### src/rtl/uart_arb_pkg.sv
// Shared state encoding and reset helpers for the round-robin UART TX arbiter.
package uart_arb_pkg;

    typedef enum bit [1:0] {
        IDLE      = 2'd0,
        LAUNCH    = 2'd1,
        WAIT_BUSY = 2'd2,
        WAIT_DONE = 2'd3
    } arb_state_e;

    // The "last served" pointer resets to the top index so requester 0 wins first.
    function automatic int last_rst_value(input int num_req);
        return num_req - 1;
    endfunction

endpackage

### src/rtl/uart_tx_rr_pick.sv
// Combinational round-robin pick: first set req bit scanning upward from last+1, wrapping.
module uart_tx_rr_pick #(
    parameter int NUM_REQ = 4,
    parameter int IDXW    = 2
) (
    input  logic [NUM_REQ-1:0] req,
    input  logic [IDXW-1:0]    last,
    output logic               found,
    output logic [IDXW-1:0]    idx
);

    localparam logic [IDXW:0] N_W = (IDXW+1)'(NUM_REQ);

    logic [IDXW-1:0]    w_cand [NUM_REQ];
    logic [NUM_REQ-1:0] w_hit;

    // Candidate gi is the (gi+1)-th index after last; one subtraction suffices to wrap.
    for (genvar gi = 0; gi < NUM_REQ; gi++) begin : g_rot
        logic [IDXW:0] w_sum;
        logic [IDXW:0] w_wrap;
        assign w_sum      = {1'b0, last} + (IDXW+1)'(gi + 1);
        assign w_wrap     = (w_sum >= N_W) ? (w_sum - N_W) : w_sum;
        assign w_cand[gi] = w_wrap[IDXW-1:0];
        assign w_hit[gi]  = req[w_cand[gi]];
    end

    always_comb begin
        found = 1'b0;
        idx   = '0;
        for (int k = NUM_REQ - 1; k >= 0; k--) begin
            if (w_hit[k]) begin
                found = 1'b1;
                idx   = w_cand[k];
            end
        end
    end

endmodule

### src/rtl/uart_tx_arbiter.sv
// Round-robin sharing of one UART transmitter among NUM_REQ byte producers.
// Optional wait-state watchdog is built when UART_ARB_TIMEOUT_EN is defined.
module uart_tx_arbiter
    import uart_arb_pkg::*;
#(
    parameter int NUM_REQ        = 4,
    parameter int DATA_WIDTH     = 8,
    parameter int TIMEOUT_CYCLES = 1024
) (
    input  logic                          clk,
    input  logic                          rst,
    input  logic [NUM_REQ-1:0]            req,
    input  logic [NUM_REQ*DATA_WIDTH-1:0] req_data,
    output logic [NUM_REQ-1:0]            gnt,
    output logic [NUM_REQ-1:0]            done,
    output logic                          tx_data_valid,
    output logic [DATA_WIDTH-1:0]         tx_p_data,
    input  logic                          tx_busy,
    output logic                          arb_busy,
    output logic                          timeout_err
);

    localparam int              IDXW     = $clog2(NUM_REQ);
    localparam logic [IDXW-1:0] LAST_RST = IDXW'(last_rst_value(NUM_REQ));
    localparam int              unused_timeout_cycles = TIMEOUT_CYCLES;

    arb_state_e r_state;
    arb_state_e w_state_next;

    logic [IDXW-1:0]       r_owner;
    logic [IDXW-1:0]       r_last;
    logic [IDXW-1:0]       w_pick_idx;
    logic                  w_pick_found;
    logic                  w_capture;
    logic                  w_expire;
    logic                  w_timeout_fire;
    logic [DATA_WIDTH-1:0] w_bytes [NUM_REQ];
    logic [DATA_WIDTH-1:0] r_data;

    logic [NUM_REQ-1:0] r_gnt;
    logic [NUM_REQ-1:0] r_done;
    logic [NUM_REQ-1:0] w_gnt_next;
    logic [NUM_REQ-1:0] w_done_next;
    logic               r_valid;
    logic               r_arb_busy;
    logic               r_timeout;
    logic               w_valid_next;
    logic               w_arb_busy_next;
    logic               w_timeout_next;

    for (genvar gi = 0; gi < NUM_REQ; gi++) begin : g_bytes
        assign w_bytes[gi] = req_data[gi*DATA_WIDTH +: DATA_WIDTH];
    end

    uart_tx_rr_pick #(
        .NUM_REQ (NUM_REQ),
        .IDXW    (IDXW)
    ) u_pick (
        .req   (req),
        .last  (r_last),
        .found (w_pick_found),
        .idx   (w_pick_idx)
    );

    assign w_capture = (r_state == IDLE) && w_pick_found;

`ifdef UART_ARB_TIMEOUT_EN
    localparam int            CW      = $clog2(TIMEOUT_CYCLES + 1);
    localparam logic [CW-1:0] C_LIMIT = CW'(TIMEOUT_CYCLES - 1);

    logic [CW-1:0] r_wait_cnt;
    logic          w_in_wait;
    logic          w_enter_wait;

    assign w_in_wait    = (r_state == WAIT_BUSY) || (r_state == WAIT_DONE);
    assign w_enter_wait = (w_state_next != r_state) &&
                          ((w_state_next == WAIT_BUSY) || (w_state_next == WAIT_DONE));

    always_ff @(posedge clk or negedge rst) begin
        if (!rst) begin
            r_wait_cnt <= '0;
        end else if (w_enter_wait) begin
            r_wait_cnt <= '0;
        end else if (w_in_wait) begin
            r_wait_cnt <= r_wait_cnt + 1'b1;
        end
    end

    // Count value C_LIMIT marks the last permitted cycle in the wait state.
    assign w_expire = w_in_wait && (r_wait_cnt == C_LIMIT);
`else
    assign w_expire = 1'b0;
`endif

    // A normal busy transition always takes precedence over an expiring watchdog.
    assign w_timeout_fire = w_expire &&
                            (((r_state == WAIT_BUSY) && !tx_busy) ||
                             ((r_state == WAIT_DONE) &&  tx_busy));

    always_ff @(posedge clk or negedge rst) begin
        if (!rst) begin
            r_state    <= IDLE;
            r_owner    <= '0;
            r_last     <= LAST_RST;
            r_data     <= '0;
            r_gnt      <= '0;
            r_done     <= '0;
            r_valid    <= 1'b0;
            r_arb_busy <= 1'b0;
            r_timeout  <= 1'b0;
        end else begin
            r_state <= w_state_next;
            if (w_capture) begin
                r_owner <= w_pick_idx;
                r_last  <= w_pick_idx;
                r_data  <= w_bytes[w_pick_idx];
            end
            r_gnt      <= w_gnt_next;
            r_done     <= w_done_next;
            r_valid    <= w_valid_next;
            r_arb_busy <= w_arb_busy_next;
            r_timeout  <= w_timeout_next;
        end
    end

    always_comb begin
        w_state_next = r_state;
        case (r_state)
            IDLE: begin
                if (w_pick_found) w_state_next = LAUNCH;
            end
            LAUNCH: begin
                w_state_next = WAIT_BUSY;
            end
            WAIT_BUSY: begin
                if (tx_busy)       w_state_next = WAIT_DONE;
                else if (w_expire) w_state_next = IDLE;
            end
            WAIT_DONE: begin
                if (!tx_busy || w_expire) w_state_next = IDLE;
            end
            default: begin
                w_state_next = IDLE;
            end
        endcase
    end

    // Outputs are computed for the upcoming state so every port comes straight from a flop.
    always_comb begin
        w_gnt_next      = '0;
        w_done_next     = '0;
        w_valid_next    = 1'b0;
        w_arb_busy_next = (w_state_next != IDLE);
        w_timeout_next  = w_timeout_fire;
        if (w_capture) begin
            w_gnt_next[w_pick_idx] = 1'b1;
            w_valid_next           = 1'b1;
        end
        if ((r_state == WAIT_DONE) && !tx_busy) begin
            w_done_next[r_owner] = 1'b1;
        end
    end

    assign gnt           = r_gnt;
    assign done          = r_done;
    assign tx_data_valid = r_valid;
    assign tx_p_data     = r_data;
    assign arb_busy      = r_arb_busy;
    assign timeout_err   = r_timeout;

endmodule
### config.mk
export PLATFORM = ihp-sg13g2
export DESIGN_NAME = uart_tx_arbiter
export DESIGN_NICKNAME = d
export VERILOG_FILES = /design/src/rtl/uart_arb_pkg.sv /design/src/rtl/uart_tx_rr_pick.sv /design/src/rtl/uart_tx_arbiter.sv
export SDC_FILE = /design/constraint.sdc
export NUM_CORES = 1
export LEC_CHECK = 0
export CAP_MARGIN = 0
export CORE_MARGIN = 24
export CORE_UTILIZATION = 50
export CTS_CLUSTER_DIAMETER = 100
export DETAILED_ROUTE_END_ITERATION = 8
export DONT_BUFFER_PORTS = 1
export PLACE_DENSITY = 0.68
export SYNTH_ARGS = -nofsm -noshare
export SYNTH_HDL_FRONTEND = slang
export SYNTH_HIERARCHICAL = 1
export SYNTH_SLANG_ARGS = --single-unit
### constraint.sdc
create_clock -name clk -period 4.1 [get_ports clk]
set_input_delay 0 -clock clk [delete_from_list [all_inputs] [get_ports clk]]
set_output_delay 0 -clock clk [all_outputs]
set_load 0.1 [all_outputs]
# Word level (Yosys, flattened, before mapping)
# Index checks and enable logic that the tools add are counted.
[word_totals]
ff_bits = 24
latchBits = 0
mem_bits_rw = 0
mem_bits_ro = 0
out_inout_bits = 19
elab_cells = 74
memories = 0
[op_classes]
n_addsub = 8
n_mul = 0
n_div = 0
order_cmp = 13
n_eq_ne = 3
n_shift = 0
n_mux = 34
bitwise = 1
n_reduce_logical = 7
[op_table]
columns = ["operator", "n"]
rows = [
  ["$mux 2", 11],
  ["$lt 2x3->1 const B", 6],
  ["$bmux 8 s2", 1],
  ["$mux 8", 2],
  ["$ge 3x3->1 const B", 5],
  ["$mux 1", 11],
  ["$bmux 1 s2", 4],
  ["$mux 4", 2],
  ["$pmux 2 s4", 1],
  ["$sub 2x1->2 const B", 4],
  ["$add 2x2->3 const B", 2],
  ["$demux 1 s2", 2],
  ["$eq 2x2->1 const B", 2],
  ["$ge 2x1->1 const B", 2],
  ["$logic_and 1x1->1", 4],
  ["$add 2x1->3 const B", 1],
  ["$add 2x3->3 const B", 1],
  ["$not 2->3", 1],
  ["$eq 2x1->1 const B", 1],
  ["$logic_not 2->1", 1],
  ["$reduce_bool 2->1", 1],
  ["$logic_not 1->1", 1],
]

# Longest topological paths before layout
# Gate-level depths: netlist of the first run.
[logic_depth]
word_depth = 14
depth_mapped = 7
depth_no_buf = 6

# Hierarchy
# The synthesis of the first run kept the hierarchy.
[by_module_without_submodules]
columns = ["mod", "n_inst", "cells_each", "area_per_inst_um2", "seq_area_each_um2"]
rows = [
  ["uart_tx_arbiter", 1, 70, 1974.1, 1175.7],
  ["uart_tx_rr_pick", 1, 15, 141.5, 0.0],
]

# Least setup slack after synthesis of the first run
# OpenSTA, ideal clock, no wires.
[synth_timing]
kind = "register to register"
startpoint = "register r_last[1]"
endpoint = "register r_data[0] (netlist: tx_p_data[0])"
arrival_time_ps = 1164
required_ps = 3974
setup_slack_ps = 2810
stages_incl_launch_ff = 8
n_path_buf = 1
synth_period_minus_slack_ps = 1290
cell_sequence = "dfrbpq_1 inv_1 nand2b_1 a21oi_1 o21ai_1 buf_4 mux4_1 mux2_1"
[synth_via]
elab_chain_len = 13
elab_cells_between_ends = 37
classes_between = "add/sub (8); order compare (4); mux (23); bitwise (1); reduce/logical (1)"
[synth_lines]
columns = ["element", "line", "rtl"]
rows = [
  ["from (decl)", "uart_tx_arbiter.sv:31", "logic [IDXW-1:0] r_last;"],
  ["from (signal assigned)", "uart_tx_arbiter.sv:115", "r_last <= w_pick_idx;"],
  ["$add 2x3->3", "uart_tx_rr_pick.sv:21", "assign w_sum = {1'b0, last} + (IDXW+1)'(gi + 1);"],
  ["$ge 3x3->1 or $sub 2x1->2 (tied branches)", "uart_tx_rr_pick.sv:22", "assign w_wrap = (w_sum >= N_W) ? (w_sum - N_W) : w_sum;"],
  ["$mux 2", "uart_tx_rr_pick.sv:22", ""],
  ["$bmux 1 s2", "uart_tx_rr_pick.sv:24", "assign w_hit[gi] = req[w_cand[gi]];"],
  ["$mux 1 (not written as such)", "uart_tx_rr_pick.sv:24", ""],
  ["$mux 2 (3 in series)", "uart_tx_rr_pick.sv:31", "if (w_hit[k]) begin"],
  ["$mux 2 (*)", "uart_tx_rr_pick.sv:31", ""],
  ["via w_pick_idx[0]", "uart_tx_arbiter.sv:32", "logic [IDXW-1:0] w_pick_idx;"],
  ["$not 2->3 (not written as such) (*)", "uart_tx_arbiter.sv:116", "r_data <= w_bytes[w_pick_idx];"],
  ["$bmux 8 s2 (*)", "uart_tx_arbiter.sv:116", ""],
  ["$mux 8 (not written as such) (*) (2 in series)", "uart_tx_arbiter.sv:116", ""],
  ["to (signal assigned)", "uart_tx_arbiter.sv:116", ""],
  ["to (decl)", "uart_tx_arbiter.sv:38", "logic [DATA_WIDTH-1:0] r_data;"],
]
# The timed path passes the listed nets; every way through them passes the cells marked *. The select of a mux whose other input is x is not followed.
# A chain may end at the register's enable or synchronous reset.

# Final worst setup path of the first run
[layout_timing]
startpoint = "register r_last[1]"
endpoint = "register r_data[2] (netlist: tx_p_data[2])"
# The elaborated chain is that of the path after synthesis.

==> results.py, run 1 <==
metrics = {
    "logic_synthesis": {
        "area_of_the_mapped_netlist_mm2": 0.00212,
        "synth_sequential_area_ratio_pct": 55.6,
        "synth_cell_type_count": 25,
        "syn_inst": 85,
        "yosysWarningCount": 4,
        "synth.avg_cell_area_um2": 24.9,
        "mappedNetlistNets": 124,
        "yosys_register_bits": 24,
    },
    "die": {
        "tap_cells": 0,
        "die_area_mm2": 0.0128,
        "start_util_pct": 54.0,
        "design.core.area_mm2": 0.00392,
        "die_height_um": 113,
        "ios": 58,
        "floorplan.die.width_um": 113,
        "core.rowCount": 16,
    },
    "finish": {
        "filler_cell_count": 201,
        "drive_above_1_share_pct": 14.6,
        "nets": 137,
        "final_cell_area_mm2": 0.00218,
        "layout-area-overhead-vs-synth_pct": 2.83,
        "final_common_cell": "sg13g2_dfrbpq_1",
        "antennaDiodeCount": 0,
    },
    "clocking": {
        "ctsHtreeMaxLevel": 2,
        "clkLatencyLatePin_ps": 190,
        "cts_setup_buffers": 0,
        "buffer_type_at_the_clock_tree_root": "sg13g2_buf_2",
        "clock_sinks": 24,
        "ctsLongestPathBuffers": 2,
        "clkSlewWorstSetupHoldPaths_ps": 70,
        "cts_buffers": 5,
        "cts_tree": "done",
    },
    "sta": {
        "setup_repair_after_global_routing_missed_its_margin": "false",
        "setup_viol_count_final": 0,
        "max_slew_margin_pct": 82.0,
        "pins_over_their_fanout_limit": 0,
        "slew_violations": 0,
        "final.min_clock_period_ps": 1670,
        "hold_viol_final": 0,
        "fmax_mhz": 598,
        "clock_skew_ps": 9.36,
        "worst-slew-pin-transition_ps": 451,
        "tns_ps": 0,
        "period_share_pct": 40.8,
    },
    "power": {
        "clockPowerShare_pct": 7.0,
        "sequentialPowerShare_pct": 69.6,
        "comb_power_share_pct": 23.4,
        "vdd_drop_max_mv": 2.11,
        "switching_share_pct": 37.8,
        "pwr_density_cell_mw_per_mm2": 441,
        "p_leak_uw": 0.121,
        "netSwitchingPower_uw": 362,
        "cellInternalPower_uw": 597,
    },
    "run_status": {
        "status": "finished clean",
    },
    "setup_path": {
        "critical_path.max_fanout": 7,
        "worst_setup_path_start_kind": "flop",
        "arrival_time_of_the_worst_setup_path_ps": 1740,
        "path_class": "reg -> reg",
        "crit_path_end_kind": "flop",
        "worstPathRequired_ps": 4170,
    },
    "flow_run": {
        "timing.max_cap.violations": 0,
    },
    "placed_design": {
        "port-buffer-count": 0,
        "dpl-instance-area_mm2": 0.00206,
        "final_replace_weighted_congestion": 0.526,
        "dp_hpwl_mm": 3.17,
    },
    "routing": {
        "avgRoutedWirePerCell_um": 41.1,
        "drc": 0,
        "drt_first_pass_iters": 4,
        "detail_route.wirelength_mm": 3.94,
        "first_iter_violations": 58,
        "routed_via_density": 6.82,
        "drtAntennaViolNets": 0,
        "vias": 655,
    },
    "global_routing": {
        "grt_first_pass_wirelength_mm": 5.52,
        "grt_antenna_before_repair": 0,
        "first_global_vias": 717,
        "grt_max_degree": 25,
        "grt_overflow_total": 0,
        "globalRouteTotalUtil_pct": 4.23,
    },
    "min_path": {
        "hp-class": "in -> reg",
    },
}
## final timing paths
path / start / end / slack [ps] / cells after the start
worst max-delay path: r_last[1] / tx_p_data[2] / 2430 / 7
worst min-delay path: req_data[12] / tx_p_data[4] / 90 / 2
worst max register to register: r_last[1] / tx_p_data[2] / 2430 / 7
worst min register to register: r_owner[1] / done[1] / 310 / 1
max in group asynchronous: rst / done[1] / 3420 / 3
min in group asynchronous: rst / r_owner[1] / 540 / 3
## area by class of cell
type / count / area [um2] / area share, %
sequential: 24 / 1180 / 54.0
multi-input combinational: 47 / 802 / 36.9
timing repair buffer: 10 / 90.7 / 4.17
inverter: 9 / 54.4 / 2.50
clock buffer: 5 / 45.4 / 2.09
tie: 1 / 7.26 / 0.334
## cells by family (layout without fill, tap and decap cells)
logic type / count (synthesis) / count (layout) / synth area share [%]
and+or+nand+nor: 19 / 19 / 8.66
DFF: 24 / 24 / 55.6
muxes: 21 / 21 / 26.0
AOI/OAI and AO/OA: 7 / 7 / 3.26
other: 1 / 1 / 0.343
buffers and inverters: 13 / 24 / 6.18
## registers in the layout (all words and copies together) (netlist names)
signal         flops
done               4
tx_data_valid      1
gnt                4
arb_busy           1
r_state            2
tx_p_data          8
r_last             2
r_owner            2
## worst max-delay path: stages, from the launching register on
cell             delay [ps]
sg13g2_dfrbpq_1         190
sg13g2_inv_1             90
sg13g2_nand2b_1          90
sg13g2_a21oi_1           60
sg13g2_o21ai_1          360
sg13g2_buf_1            350
sg13g2_mux4_1           300
sg13g2_mux2_1           120
## per-layer routing
| metal | vias up | wire length (um) | GRT usage, % |
|---|---|---|---|
| Metal2 | 295 | 2230 | 10.8 |
| Metal3 | 4 | 1700 | 6.59 |
| Metal4 | 0 | 13 | 0 |
| Metal5 | - | 0 | 0 |
| Metal1 | 356 | - | - |
## metrics by stage
| stage | hold WS (ps) | util [%] | power, uW | std cells | setup WS [ps] |
|---|---|---|---|---|---|
| finish | 85.4 | 55.5 | 959 | 96 | 2430 |
| global route | 60.2 | 55.5 | 1000 | 96 | 2310 |
| CTS | 77.4 | 54.6 | 965 | 91 | 2410 |
| detailed placement | 113 | 52.6 | 898 | 84 | 2440 |
| global placement | 112 | 52.6 | 887 | 84 | 2490 |
| floorplan | 97.0 | - | 870 | 85 | 2810 |
## power by group through the flow
stage / clock network (uW) / registers, uW / logic (uW)
floorplan: 0 / 659 / 211
global placement: 0 / 675 / 212
detailed placement: 0 / 678 / 220
CTS: 68.4 / 672 / 225
global route: 78.0 / 678 / 244
finish: 66.7 / 667 / 225
## Yosys cell counts
cell | count | area, um2
sg13g2_dfrbpq_1 | 24 | 1180
sg13g2_or4_1 | 1 | 14.5
sg13g2_inv_4 | 1 | 10.9
sg13g2_nor3_1 | 8 | 72.6
sg13g2_nor2_2 | 1 | 10.9
sg13g2_tielo | 1 | 7.26
sg13g2_nand3b_1 | 1 | 12.7
sg13g2_buf_16 | 1 | 45.4
sg13g2_mux2_1 | 8 | 145
sg13g2_buf_2 | 1 | 9.07
sg13g2_o21ai_1 | 1 | 9.07
sg13g2_buf_1 | 1 | 7.26
sg13g2_nand2b_1 | 1 | 9.07
sg13g2_nand2_2 | 1 | 10.9
sg13g2_mux4_1 | 8 | 305
sg13g2_nor2_1 | 1 | 7.26
sg13g2_nand2_1 | 1 | 7.26
sg13g2_a21oi_1 | 4 | 36.3
sg13g2_a22oi_1 | 1 | 10.8
sg13g2_a21o_1 | 1 | 12.7
sg13g2_nor2b_1 | 3 | 27.2
sg13g2_or2_2 | 1 | 10.9
sg13g2_mux2_2 | 5 | 99.8
sg13g2_buf_4 | 1 | 14.5
sg13g2_inv_1 | 8 | 43.5
## repair_timing
action,CTS,global route
hold buffers,2,0
endpoints found under the hold margin,28,0
resized for setup,0,0
setup endpoints to repair,0,0
(Power assumes the default switching activity.)
==> run 2, diff against run 1 <==
- ABC_AREA: default -> 1
- PLACE_DENSITY: 0.68 -> 0.67
- clock period: 4.1 -> 1.6 ns (I/O delays scaled with it)
==> run 2 against run 1 <==
Synthesized cell count increased by 120%; via count increased by 87%; clock skew down 3.9 ps; critical path depth grew 5; total power increased to 3.5 times the previous value; first-iteration DRC count grew 67%; sequential share of layout area is 12 points lower; clock power grew to 3.6 times the previous value; sequential power up 110%; synthesized area increased by 23%; die area increased by 13%.
==> results.py, run 2 <==
metrics = {
    "run_status": {
        "status": "finished clean",
    },
    "clocking": {
        "cts_buffers": 5,
        "cts_tree": "done",
        "ctsHtreeMaxLevel": 2,
        "clock_sinks": 24,
        "clkSlewWorstSetupHoldPaths_ps": 50,
        "buffer_type_at_the_clock_tree_root": "sg13g2_buf_4",
        "clkLatencyLatePin_ps": 190,
        "ctsLongestPathBuffers": 2,
    },
    "logic_synthesis": {
        "ys_top_cells_by_count": "30 x sg13g2_nand3_1, 26 x sg13g2_nor2_1, 24 x sg13g2_dfrbpq_1",
        "synth.top_cell.area_share_pct": 45.3,
        "largest_cells_by_area_after_synthesis": "sg13g2_dfrbpq_1 45%, sg13g2_nand3_1 10%, sg13g2_nor2_1 7.3%",
        "syn_inst": 186,
        "synth_simple_gate_area_share_pct": 38.3,
        "area_of_the_mapped_netlist_mm2": 0.00260,
        "synth_largest_area_cell": "sg13g2_dfrbpq_1",
        "synth.mux.area_fraction_pct": 0,
        "yosysWarningCount": 4,
        "synth_compound_area_share_pct": 4.40,
        "mappedNetlistNets": 225,
        "postSynth.topFlopCell": "sg13g2_dfrbpq_1",
        "synth_cell_type_count": 22,
        "post-synth-top-count-cell": "sg13g2_nand3_1",
        "synth_sequential_area_ratio_pct": 45.3,
        "yosys_register_bits": 24,
        "synth.avg_cell_area_um2": 14.0,
        "synthesized_area_fraction_occupied_by_xor_and_xnor_cells_pct": 1.12,
        "synth_comb_area_leader": "simple AND/OR/NAND/NOR gates",
    },
    "min_path": {
        "hp-class": "in -> reg",
        "hold_path.startpoint": "req_data[7]",
    },
    "die": {
        "die_height_um": 120,
        "ios": 58,
        "start_util_pct": 53.0,
        "design.core.area_mm2": 0.00490,
        "die_area_mm2": 0.0144,
        "tap_cells": 0,
        "floorplan.die.width_um": 120,
        "core.rowCount": 18,
    },
    "sta": {
        "tns_ps": 0,
        "worst-slew-pin-transition_ps": 434,
        "clock_skew_ps": 5.48,
        "setup_viol_count_final": 0,
        "hold_viol_final": 0,
        "fmax_mhz": 689,
        "period_share_pct": 90.8,
        "max_slew_margin_pct": 82.7,
        "pins_over_their_fanout_limit": 0,
        "slew_violations": 0,
        "setup_repair_after_global_routing_missed_its_margin": "false",
        "final.min_clock_period_ps": 1450,
    },
    "setup_path": {
        "timing.rr.start": "r_last[1]",
        "arrival_time_of_the_worst_setup_path_ps": 1530,
        "worstPathRequired_ps": 1680,
        "critical_path.max_fanout": 8,
        "crit_path_end_kind": "flop",
        "worst_setup_path_start_kind": "flop",
        "critical_path.startpoint": "r_last[1]",
        "path_class": "reg -> reg",
    },
    "routing": {
        "drtAntennaViolNets": 0,
        "first_iter_violations": 97,
        "drt_first_pass_iters": 4,
        "avgRoutedWirePerCell_um": 27.3,
        "detail_route.wirelength_mm": 5.72,
        "vias": 1227,
        "drc": 0,
        "routed_via_density": 5.87,
    },
    "finish": {
        "largest_register_ffs": 8,
        "drive_above_1_share_pct": 12.9,
        "nets": 250,
        "commonest_non_fill_non_tap_cells_in_the_layout": "30 x sg13g2_nand3_1, 26 x sg13g2_nor2_1, 24 x sg13g2_dfrbpq_1",
        "layout-area-overhead-vs-synth_pct": 6.57,
        "antennaDiodeCount": 0,
        "final_common_cell": "sg13g2_nand3_1",
    },
    "global_routing": {
        "first_global_vias": 1241,
        "grt_max_degree": 25,
        "grt_first_pass_wirelength_mm": 8.56,
        "grt_antenna_before_repair": 0,
        "globalRouteTotalUtil_pct": 5.66,
        "grt_overflow_total": 0,
    },
    "placed_design": {
        "dp_hpwl_mm": 4.68,
        "port-buffer-count": 0,
        "final_replace_weighted_congestion": 0.618,
    },
    "flow_run": {
        "timing.max_cap.violations": 0,
    },
    "power": {
        "p_leak_uw": 0.145,
        "vdd_drop_max_mv": 9.05,
        "post-layout-total-power_uw": 3330,
        "pwr_density_cell_mw_per_mm2": 1200,
    },
}
run 2: final timing paths:
check / to / slack (ps) / depth (start not counted)
worst max-delay path: tx_p_data[4] / 150 / 12
worst min-delay path: tx_p_data[7] / 20 / 4
worst max register to register: tx_p_data[4] / 150 / 12
worst min register to register: done[1] / 310 / 1
max in group asynchronous: r_state[1] / 830 / 3
min in group asynchronous: tx_p_data[0] / 470 / 2
run 2: per-layer routing:
layer | wire length, um | track usage (%) | part of all wire (%) | vias up
Metal5 | 0 | 0 | 0 | -
Metal4 | 45 | 0 | 0.79 | 0
Metal3 | 2510 | 8.68 | 44 | 18
Metal2 | 3160 | 14.6 | 55 | 554
Metal1 | - | - | - | 655
run 2: timing repair:
action | in CTS | in global routing
resized for setup | 0 | 6
hold buffers | 2 | 0
setup endpoints to repair | 0 | 8
setup buffers | 0 | 0
endpoints found under the hold margin | 27 | 0
run 2: layout make-up:
class,instances,area [um2]
fill,274,2130
sequential,24,1180
multi-input combinational,129,1140
timing repair buffer,27,234
inverter,23,140
clock buffer,5,72.6
tie,1,7.26
run 2: power breakdown:
group	internal, uW	switching, uW	total, uW
clock network	115	124	240
registers	1120	272	1400
logic	521	1170	1690
total	1760	1570	3330
run 2: cell families (layout without fill, tap and decap cells):
| logic type | Yosys count | count (layout) |
|---|---|---|
| other | 1 | 1 |
| xor gates and xnor gates | 2 | 2 |
| and+or+nand+nor | 115 | 115 |
| buffers and inverters | 32 | 55 |
| AOI/OAI and AO/OA | 12 | 12 |
| DFF | 24 | 24 |
run 2: worst max-delay path: stages, from the launching register on:
cell and delay [ps]:
sg13g2_dfrbpq_1 170, sg13g2_inv_1 110, sg13g2_xnor2_1 170, sg13g2_nor2_1 80
sg13g2_nor2_2 70, sg13g2_nand2_2 60, sg13g2_nand3_1 50, sg13g2_nand2_2 130
sg13g2_buf_2 150, sg13g2_nor3_1 150, sg13g2_nor2_1 50, sg13g2_nor2b_1 70
sg13g2_nor2_1 50
run 2: metrics by stage:
stage	std cells	cell area (um2)	hold slack (ps)	util [%]	setup slack, ps
2_1_floorplan	186	2600	97.0	-	343
3_3_place_gp	198	2620	114	53.4	188
3_5_place_dp	198	2620	114	53.4	75.3
4_1_cts	205	2720	16.5	55.6	56.6
5_1_grt	209	2770	43.5	56.5	4.26
6_report	209	2770	22.5	56.5	148
==> run 3, diff against run 2 <==
- CORE_MARGIN: 24 -> 25
- PLACE_DENSITY: 0.67 -> 0.7
- SKIP_LAST_GASP: default -> 1
- clock period: 1.6 -> 1.2 ns (I/O delays scaled with it)
==> run 3 against run 2 <==
The flow now finishes with violations (negative setup slack); critical path depth fell by 2; largest cell class is now multi-input gates; via count rose by 8.6%; clock skew rose by 2.0 ps; wire length rose by 6.3%; first-iteration DRC count fell by 9.3%; utilization rose by 10 points; non-clock buffer count rose by 27; sequential cell count did not move.
==> results.py, run 3 (synthesized netlist as in run 2, its figures left out) <==
metrics = {
    "sta": {
        "fin_ws_ps": -128,
        "fmax_mhz": 753,
        "timing.hold.ws_ps": 24.6,
        "final.min_clock_period_ps": 1330,
        "max_slew_margin_pct": 82.7,
        "period_share_pct": 111,
        "slew_violations": 0,
        "tns_ps": -847,
        "clock_skew_ps": 7.47,
        "pins_over_their_fanout_limit": 0,
        "worst-slew-pin-transition_ps": 435,
        "setup_repair_after_global_routing_missed_its_margin": "true",
        "hold_viol_final": 0,
        "setup_viol_count_final": 13,
    },
    "die": {
        "tap_cells": 0,
        "core.rowCount": 18,
        "design.core.area_mm2": 0.00487,
        "die_height_um": 122,
        "die_area_mm2": 0.0149,
        "floorplan.die.width_um": 122,
        "ios": 58,
        "start_util_pct": 53.4,
    },
    "power": {
        "vdd_drop_max_mv": 30.9,
        "p_leak_uw": 0.122,
        "pwr_density_cell_mw_per_mm2": 1730,
    },
    "global_routing": {
        "globalRouteTotalUtil_pct": 5.58,
        "grt_first_pass_wirelength_mm": 8.89,
        "grt_antenna_before_repair": 0,
        "grt_overflow_total": 0,
        "first_global_vias": 1321,
        "grt_max_degree": 25,
    },
    "routing": {
        "drc": 0,
        "metal3WireLength_mm": 2.52,
        "vias": 1333,
        "route.metal4.wl_um": 186,
        "avgRoutedWirePerCell_um": 25.7,
        "routedLengthmetal2_mm": 3.37,
        "drtAntennaViolNets": 0,
        "detail_route.wirelength_mm": 6.07,
        "first_iter_violations": 88,
        "drt_first_pass_iters": 4,
        "routed_via_density": 5.65,
    },
    "clocking": {
        "cts_tree": "done",
        "clock_sinks": 24,
        "buffer_type_at_the_clock_tree_root": "sg13g2_buf_4",
        "clkLatencyLatePin_ps": 190,
        "ctsHtreeMaxLevel": 2,
        "ctsLongestPathBuffers": 2,
        "cts_buffers": 5,
        "clkSlewWorstSetupHoldPaths_ps": 50,
    },
    "setup_path": {
        "cp_slowest_stage_delay_ps": 200,
        "arrival_time_of_the_worst_setup_path_ps": 1410,
        "crit_family": "buffers and inverters",
        "cpMaxStageDelayCell": "sg13g2_dfrbpq_2",
        "path_class": "reg -> reg",
        "worstPathRequired_ps": 1280,
        "critical_path.max_fanout": 7,
        "timing.critical_path.cells": "inv_4 > xnor2_1 > a22oi_1 > o21ai_1 > buf_2 > buf_8 > nand3_1 > nand3_1 > nor2b_1 > nor2_1",
        "worst_setup_path_start_kind": "flop",
        "cpMostUsedCell": "sg13g2_nand3_1",
        "crit_path_end_kind": "flop",
        "critical_path_buf_inv_count": 3,
    },
    "finish": {
        "layout-area-overhead-vs-synth_pct": 25.2,
        "final_common_cell": "sg13g2_buf_1",
        "commonest_non_fill_non_tap_cells_in_the_layout": "32 x sg13g2_buf_1, 30 x sg13g2_nand3_1, 23 x sg13g2_dfrbpq_1",
        "final_core_utilization_pct": 66.8,
        "antennaDiodeCount": 0,
        "regArea_mm2": 0.00118,
        "area_of_the_multi_input_gates_mm2": 0.00120,
        "filler_cell_count": 253,
        "drive_above_1_share_pct": 24.6,
        "nets": 277,
        "largest_register_ffs": 8,
    },
    "placed_design": {
        "port-buffer-count": 0,
        "final_replace_weighted_congestion": 0.518,
        "dp_hpwl_mm": 4.72,
        "pre_cts_ws_ps": -148,
    },
    "min_path": {
        "hp-class": "in -> reg",
    },
    "run_status": {
        "violations_in_the_final_reports": "negative setup slack",
        "status": "finished, violations left",
    },
    "flow_run": {
        "timing.max_cap.violations": 0,
    },
}
==> run 3: cell count changes in the layout (fill, tap and decap cells not counted), sizes merged <==
cell and change:
buf +27
==> run 3: power by group <==
part	switching, uW	internal [uW]	total [uW]
Combinational	1840	1580	3420
Clock	171	154	325
Sequential	368	1500	1870
==> run 3: through the flow <==
stage / instances / total power [uW] / instance area [um2]
floorplan: 186 / 3770 / 2600
global placement: 217 / 4350 / 2830
detailed placement: 217 / 4440 / 2830
CTS: 232 / 5230 / 3110
global route: 236 / 5970 / 3250
finish: 236 / 5610 / 3250
==> run 3: layout make-up <==
cell class | instances | area share (%)
tie | 1 | 0.223
clock buffer | 5 | 2.23
inverter | 23 | 4.80
timing repair buffer | 54 | 19.5
multi-input combinational | 129 | 37.0
sequential | 24 | 36.2
==> run 3: worst paths after layout <==
check,from,to,slack [ps],depth (start not counted)
worst max-delay path,r_last[0],tx_p_data[4],-130,10
worst min-delay path,req_data[18],tx_p_data[2],20,4
worst max register to register,r_last[0],tx_p_data[4],-130,10
worst min register to register,r_owner[1],done[1],290,1
max in group asynchronous,rst,gnt[2],450,3
min in group asynchronous,rst,tx_p_data[4],440,2
==> run 3: what timing repair did <==
action                                  in CTS  in global routing
endpoints found under the setup margin      14                 17
pin swaps                                   15                 17
hold endpoints to repair                    31                  0
hold buffers                                 2                  0
gates resized for setup                     20                 18
setup buffers                                9                  1
==> run 3: routing by layer <==
metal / up-vias / track usage [%] / part of all wire [%]
Metal3: 27 / 8.08 / 41
Metal1: 711 / - / -
Metal4: 0 / 0 / 3.1
Metal2: 595 / 15.1 / 56
Metal5: - / 0 / 0
==> run 3: worst register-to-register path, stage delays in order (launching register included) <==
cell and delay [ps]:
sg13g2_dfrbpq_2 200, sg13g2_inv_4 50, sg13g2_xnor2_1 150, sg13g2_a22oi_1 100, sg13g2_o21ai_1 200, sg13g2_buf_2 170, sg13g2_buf_8 90, sg13g2_nand3_1 90
sg13g2_nand3_1 80, sg13g2_nor2b_1 40, sg13g2_nor2_1 50
